**src/rtl/seg_pkg.sv**
```systemverilog
// Shared definitions for the 7-segment scan monitor: glyph patterns, scan
// FSM states and the successor rule used by the step check.
package seg_pkg;

  // Decimal point position in the display bus; the monitor ignores it.
  localparam int DP_BIT = 0;

  // Active-low glyphs, bit 6 = segment a down to bit 0 = segment g.
  localparam logic [6:0] GLYPH_0 = 7'b000_0001;
  localparam logic [6:0] GLYPH_1 = 7'b100_1111;
  localparam logic [6:0] GLYPH_2 = 7'b001_0010;
  localparam logic [6:0] GLYPH_3 = 7'b000_0110;
  localparam logic [6:0] GLYPH_4 = 7'b100_1100;
  localparam logic [6:0] GLYPH_5 = 7'b010_0100;
  localparam logic [6:0] GLYPH_6 = 7'b010_0000;
  localparam logic [6:0] GLYPH_7 = 7'b000_1111;
  localparam logic [6:0] GLYPH_8 = 7'b000_0000;
  localparam logic [6:0] GLYPH_9 = 7'b000_0100;
  localparam logic [6:0] GLYPH_A = 7'b000_1000;
  localparam logic [6:0] GLYPH_B = 7'b110_0000;
  localparam logic [6:0] GLYPH_C = 7'b011_0001;
  localparam logic [6:0] GLYPH_D = 7'b100_0010;
  localparam logic [6:0] GLYPH_E = 7'b011_0000;
  localparam logic [6:0] GLYPH_F = 7'b011_1000;

  localparam logic [15:0][6:0] GLYPH_TABLE = {
    GLYPH_F, GLYPH_E, GLYPH_D, GLYPH_C, GLYPH_B, GLYPH_A, GLYPH_9, GLYPH_8,
    GLYPH_7, GLYPH_6, GLYPH_5, GLYPH_4, GLYPH_3, GLYPH_2, GLYPH_1, GLYPH_0
  };

  typedef enum logic {
    WAIT_LO = 1'b0,
    WAIT_HI = 1'b1
  } scan_state_e;

  // Value the counter should show next, modulo 256.
  function automatic logic [7:0] successor(input logic [7:0] v, input logic down);
    return down ? (v - 8'd1) : (v + 8'd1);
  endfunction

endpackage

```
**src/rtl/seg7_to_hex.sv**
```systemverilog
// Combinational glyph decoder: maps an active-low a..g pattern to its hex
// nibble and flags patterns that are not one of the sixteen hex glyphs.
module seg7_to_hex
  import seg_pkg::*;
(
  input  logic [6:0] pattern,
  output logic [3:0] nibble,
  output logic       legal
);

  always_comb begin
    // NOTE: defaults before the search keep this purely combinational; an
    // unassigned path here would infer a latch.
    nibble = 4'h0;
    legal  = 1'b0;
    for (int i = 0; i < 16; i++) begin
      if (pattern == GLYPH_TABLE[i]) begin
        nibble = 4'(i);
        legal  = 1'b1;
      end
    end
  end

endmodule

```
**src/rtl/seg_scan_decoder.sv**
```systemverilog
// Monitor for a multiplexed two-digit 7-segment display: debounces each digit,
// rebuilds the shown byte from lo/hi scan pairs and checks the count sequence.
module seg_scan_decoder
  import seg_pkg::*;
#(
  parameter int unsigned STABLE_CYCLES = 4,
  parameter bit          CHECK_DOWN    = 1'b1
) (
  input  logic       clk,
  input  logic       rst_n,
  input  logic [7:0] display,
  input  logic       ctrl,
  output logic [7:0] value,
  output logic       valid,
  output logic       step_ok,
  output logic       step_err,
  output logic       invalid_seg
);

  localparam logic [7:0] STABLE_CNT = 8'(STABLE_CYCLES);

  logic [7:0]  in_vec;
  logic        unused_dp;
  logic [7:0]  samp;
  logic [7:0]  cnt;
  logic        taken;
  logic        in_changed;
  logic        accept;
  logic [3:0]  nibble;
  logic        legal;
  logic [3:0]  lo_pend;
  scan_state_e state_q;
  scan_state_e state_d;
  logic        lo_load;
  logic        scan_done;
  logic        glyph_bad;
  logic [7:0]  scan_val;
  logic [7:0]  expect_val;
  logic        commit_seed;
  logic        commit_step;

  assign in_vec     = {display[7:1], ctrl};
  assign unused_dp  = display[DP_BIT];
  assign in_changed = (in_vec != samp);
  // A sample is taken exactly once per stable run, the cycle the run length
  // reaches the threshold.
  assign accept     = (cnt == STABLE_CNT) && !taken;

  always_ff @(posedge clk) begin
    // NOTE: every state register uses <= so all flops see pre-edge values,
    // independent of statement order.
    if (!rst_n) begin
      samp  <= '1;
      cnt   <= '0;
      taken <= 1'b0;
    end else begin
      samp <= in_vec;
      if (in_changed) begin
        cnt   <= 8'd1;
        taken <= 1'b0;
      end else begin
        if (cnt != 8'hFF) cnt <= cnt + 8'd1;
        if (accept) taken <= 1'b1;
      end
    end
  end

  seg7_to_hex u_dec (
    .pattern (samp[7:1]),
    .nibble  (nibble),
    .legal   (legal)
  );

  // Scan FSM: state register.
  always_ff @(posedge clk) begin
    if (!rst_n) state_q <= WAIT_LO;
    else        state_q <= state_d;
  end

  // Scan FSM: next state. Bad glyphs abort a half-finished scan.
  always_comb begin
    state_d = state_q;
    if (accept) begin
      if (!legal)                  state_d = WAIT_LO;
      else if (!samp[0])           state_d = WAIT_HI;
      else if (state_q == WAIT_HI) state_d = WAIT_LO;
    end
  end

  // Scan FSM: decoded digit events. A hi digit only counts after a lo digit.
  always_comb begin
    lo_load   = 1'b0;
    scan_done = 1'b0;
    glyph_bad = 1'b0;
    if (accept) begin
      if (!legal)                  glyph_bad = 1'b1;
      else if (!samp[0])           lo_load   = 1'b1;
      else if (state_q == WAIT_HI) scan_done = 1'b1;
    end
  end

  assign scan_val    = {nibble, lo_pend};
  assign expect_val  = successor(value, CHECK_DOWN);
  assign commit_seed = scan_done && !valid;
  assign commit_step = scan_done && valid && (scan_val != value);

  always_ff @(posedge clk) begin
    if (!rst_n) begin
      lo_pend     <= 4'h0;
      value       <= 8'h00;
      valid       <= 1'b0;
      step_ok     <= 1'b0;
      step_err    <= 1'b0;
      invalid_seg <= 1'b0;
    end else begin
      step_ok     <= commit_step && (scan_val == expect_val);
      step_err    <= commit_step && (scan_val != expect_val);
      invalid_seg <= glyph_bad;
      if (lo_load) lo_pend <= nibble;
      if (commit_seed || commit_step) value <= scan_val;
      if (commit_seed) valid <= 1'b1;
    end
  end

endmodule
```
**config.mk**
```make
export PLATFORM = asap7
export DESIGN_NAME = seg_scan_decoder
export DESIGN_NICKNAME = d
export VERILOG_FILES = /design/src/rtl/seg_pkg.sv /design/src/rtl/seg7_to_hex.sv /design/src/rtl/seg_scan_decoder.sv
export SDC_FILE = /design/constraint.sdc
export NUM_CORES = 1
export LEC_CHECK = 0
export ABC_AREA = 0
export BUFFER_PORTS_ARGS = -buffer_cell BUFx2_ASAP7_75t_R
export CORE_MARGIN = 3
export CORE_UTILIZATION = 54
export CORNER = WC
export CTS_CLUSTER_SIZE = 30
export DETAILED_ROUTE_END_ITERATION = 16
export PLACE_DENSITY = 0.78
export SYNTH_ARGS = -nofsm -noshare
export SYNTH_HDL_FRONTEND = slang
export SYNTH_HIERARCHICAL = 1
export SYNTH_MINIMUM_KEEP_SIZE = 0
export SYNTH_SLANG_ARGS = --single-unit
export TNS_END_PERCENT = 30
```
**constraint.sdc**
```tcl
# times in ps, capacitances in fF
create_clock -name clk -period 691 [get_ports clk]
set_input_delay 138.2 -clock clk [delete_from_list [all_inputs] [get_ports clk]]
set_output_delay 138.2 -clock clk [all_outputs]
set_load 3 [all_outputs]
```
==> summary.md <==
| Metric | Value |
|---|---|
| Status | `finished clean` |
| Row count | `28` |
| Syn. warnings | `33` |
| Num Clock Sinks | `34` |
| Gpl congestion | `0.534` |
| Crit path capture | `value[7]$_SDFFE_PN0P_` |
| Setup TNS | `0 ps` |
| Vias per inst | `6.38` |
| Unrepaired setup endpoints after global routing | `false` |
| Endpoints failing setup | `0` |
| Synth cell types | `37` |
| Max-cap violations | `0` |
| Max Fclk | `1.48 GHz` |
| Post-synth top area share | `29.8%` |
| HP Class | `in -> reg` |
| GRT Total Usage | `between 3 and 4%` |
| H-tree Lvls | `2` |
| CORE AREA | `58.8 um^2` |
| Flop and latch count out of synthesis | `34` |
| CTS Buf Count | `5` |
| Worst EP required | `766 ps` |
| Final Power | `84.3 uW` |
| Syn Inst Count | `274` |
| Most common cell in the synthesized netlist | `INVx1` |
| Clock Path Buffers | `2` |
| Syn Area/Cell | `0.121 um^2` |
| R2R Path Start | `samp[1]$_SDFF_PN1_` |
| Final period utilization | `97.9%` |
| Initial Util | `a little under three fifths` |
| Clock Skew | `6.44 ps` |
| Crit path arrival time | `752 ps` |
| Flop-to-flop setup slack | `14 ps` |
| Cts hold-fix bufs | `0` |
| Largest net degree at the start of global routing | `28` |
| Die footprint | `around 190 um^2` |
| Area of the multi-input gates | `18.5 um^2` |
| FF/Latch Area | `9.91 um^2` |
| Number of global-route vias before repair | `about 2100` |
| Seq/Total Area, Yosys | `between 20% and 30%` |
| Crit path max fanout | `5` |
| Worst Setup SP | `samp[1]$_SDFF_PN1_` |
| Clk root buf | `BUFx2` |
| Gr ovfl total | `0` |
| Slew Limit Fails | `0` |
| Worst vdd ir | `0.724 mV` |
| Routed WL | `555 um` |
| Worst skew pair latency | `between 70 and 80 ps` |
| Worst Reg-to-Reg Cells | `13` |
| Main area contributors after synthesis | `DFFHQNx1 30%, NAND2x1 6.6%, INVx1 6.4%, XOR2x2 6.3%, OA211x2 5.6%` |
| DP HPWL | `about 450 um` |
| Share of cells above drive strength 1 | `38.2%` |
| Library cell with the largest summed area after synthesis | `DFFHQNx1` |
| Worst slew margin relative to its limit | `between 50% and 60%` |
| ANT nets after route | `0` |
| PD cells | `2350 mW/mm^2` |
| Avg WL per Cell | `1.59 um` |
| Filler Cell Count | `315` |
| Worst-path clk slew | `49 ps` |
| Post-route minimum period | `677 ps` |
| DRT Pass-1 Iters | `4` |
| Worst R2R End | `value[7]$_SDFFE_PN0P_` |
| DR vias | `about 2200` |
| P&R area growth vs syn | `7.75%` |
| Crit. End Element | `register` |
| Die Ht | `13.8 um` |
| Crit path kind | `reg -> reg` |
| Synth Net Count | `285` |
| Synthesized area | `33.3 um^2` |
| Setup crit start kind | `register` |
| Chip width | `13.8 um` |
| Slew at the pin closest to its max-slew limit | `153 ps` |
| First DRT Iteration DRCs | `58` |
| Ys async rst share | `0%` |
| Top cells by count, synth | `49 x INVx1, 34 x DFFHQNx1, 25 x NAND2x1, 16 x OA211x2, 14 x AND3x1` |
| Final nets | `about 300` |
| Final Hold Viols | `0` |
| LEAKAGE | `0.496 uW` |
| DRC viols | `0` |
| PortBufs | `21` |
| CTS tree | `built` |
| # IOs | `23` |
| Global-route wire length before repair | `around 900 um` |
| Synth Flop Type | `DFFHQNx1` |
| Antenna diode count | `0` |
-- per-layer routing --
layer	wire length (um)	vias up	track usage (%)	part of all wire, %
M1	-	933	-	-
M2	206	1199	6.53	37
M3	288	82	7.22	52
M4	50	14	1.79	9.0
M5	10	0	0.887	1.8
M6	0	0	0	0
M7	0	-	0	0
-- cells by family (layout without fill, tap and decap cells) --
group / Yosys count / count (layout) / synth area share [%]
flops: 34 / 34 / 29.8
xor+xnor: 23 / 23 / 11.1
compound gates: 48 / 48 / 16.2
simple gates: 95 / 95 / 28.3
buf+inv: 74 / 93 / 14.6
-- worst max-delay path, stage by stage (launching register included) --
cell      delay, ps
DFFHQNx1         89
INVx1            27
BUFx6f           34
INVx1            28
AND5x1           68
AOI21x1          17
OA211x2          51
INVx2            18
XNOR2x2          57
OR4x1            58
OR5x1            91
BUFx3            49
AO21x1           33
OA211x2          52
-- stage by stage --
step / cell area [um^2] / setup WS [ps] / hold slack (ps) / utilization (%) / std cells
after CTS: 35.5 / 5.92 / 83.0 / 60.4 / 345
after global placement: 34.8 / 12.9 / 103 / 59.1 / 337
after global routing: 35.9 / 0.564 / 81.0 / 61.0 / 349
final: 35.9 / 14.2 / 84.7 / 61.0 / 349
after detailed placement: 34.8 / 11.6 / 104 / 59.1 / 337
after floorplan: 33.3 / 4.72 / 101 / - / 274
-- how the worst min path moves through the flow --
stage               cells after the start  slack [ps]              endpoint            startpoint
global route                            3          81    samp[2]$_SDFF_PN1_            display[2]
global placement                        2         103  state_q$_SDFFE_PN0P_  state_q$_SDFFE_PN0P_
floorplan                               2         101  state_q$_SDFFE_PN0P_  state_q$_SDFFE_PN0P_
finish                                  3          85    samp[2]$_SDFF_PN1_            display[2]
detailed placement                      2         104  state_q$_SDFFE_PN0P_  state_q$_SDFFE_PN0P_
CTS                                     3          83    samp[2]$_SDFF_PN1_            display[2]
-- power by group --
| group | internal, uW | switching [uW] | leakage (uW) | total [uW] |
|---|---|---|---|---|
| registers | 45.8 | 0.532 | 0.0921 | 46.5 |
| logic | 4.36 | 4.35 | 0.393 | 9.11 |
| clock network | 13.6 | 15.1 | 0.0118 | 28.8 |
| total | 63.8 | 20.0 | 0.496 | 84.3 |
-- layout make-up --
class | count | area share (%)
flip-flops and latches | 34 | 27.7
multi-input cells | 166 | 51.6
inverters | 49 | 6.14
clock buffers | 8 | 2.11
repair buffers | 36 | 7.97
well taps | 56 | 4.55
-- sequential cells by signal, indices dropped and copies added (netlist names) --
register     cells
samp             8
step_err         1
invalid_seg      1
state_q          1
cnt              8
taken            1
value            8
step_ok          1
valid            1
lo_pend          4
-- placed cells by master (no fill, tap or decap), types with 2 or more instances in the layout --
cell       n
INVx1     45
BUFx2     38
DFFHQNx1  34
NAND2x1   25
OA211x2   16
AND3x1    14
XOR2x2    13
AO21x1    12
NOR2x1    12
XNOR2x2    9
AND2x2     9
OR3x1      9
OA21x2     8
AND4x1     6
INVx2      4
AND5x1     4
AO32x1     4
OR4x1      3
OR5x1      3
OAI21x1    3
BUFx6f     3
AND4x2     2
OR4x2      2
-- what timing repair did --
item                                    CTS  global route
endpoints found under the setup margin    0             8
resized for setup                         0             3
setup buffers                             0             4
(Power assumes the default switching activity.)
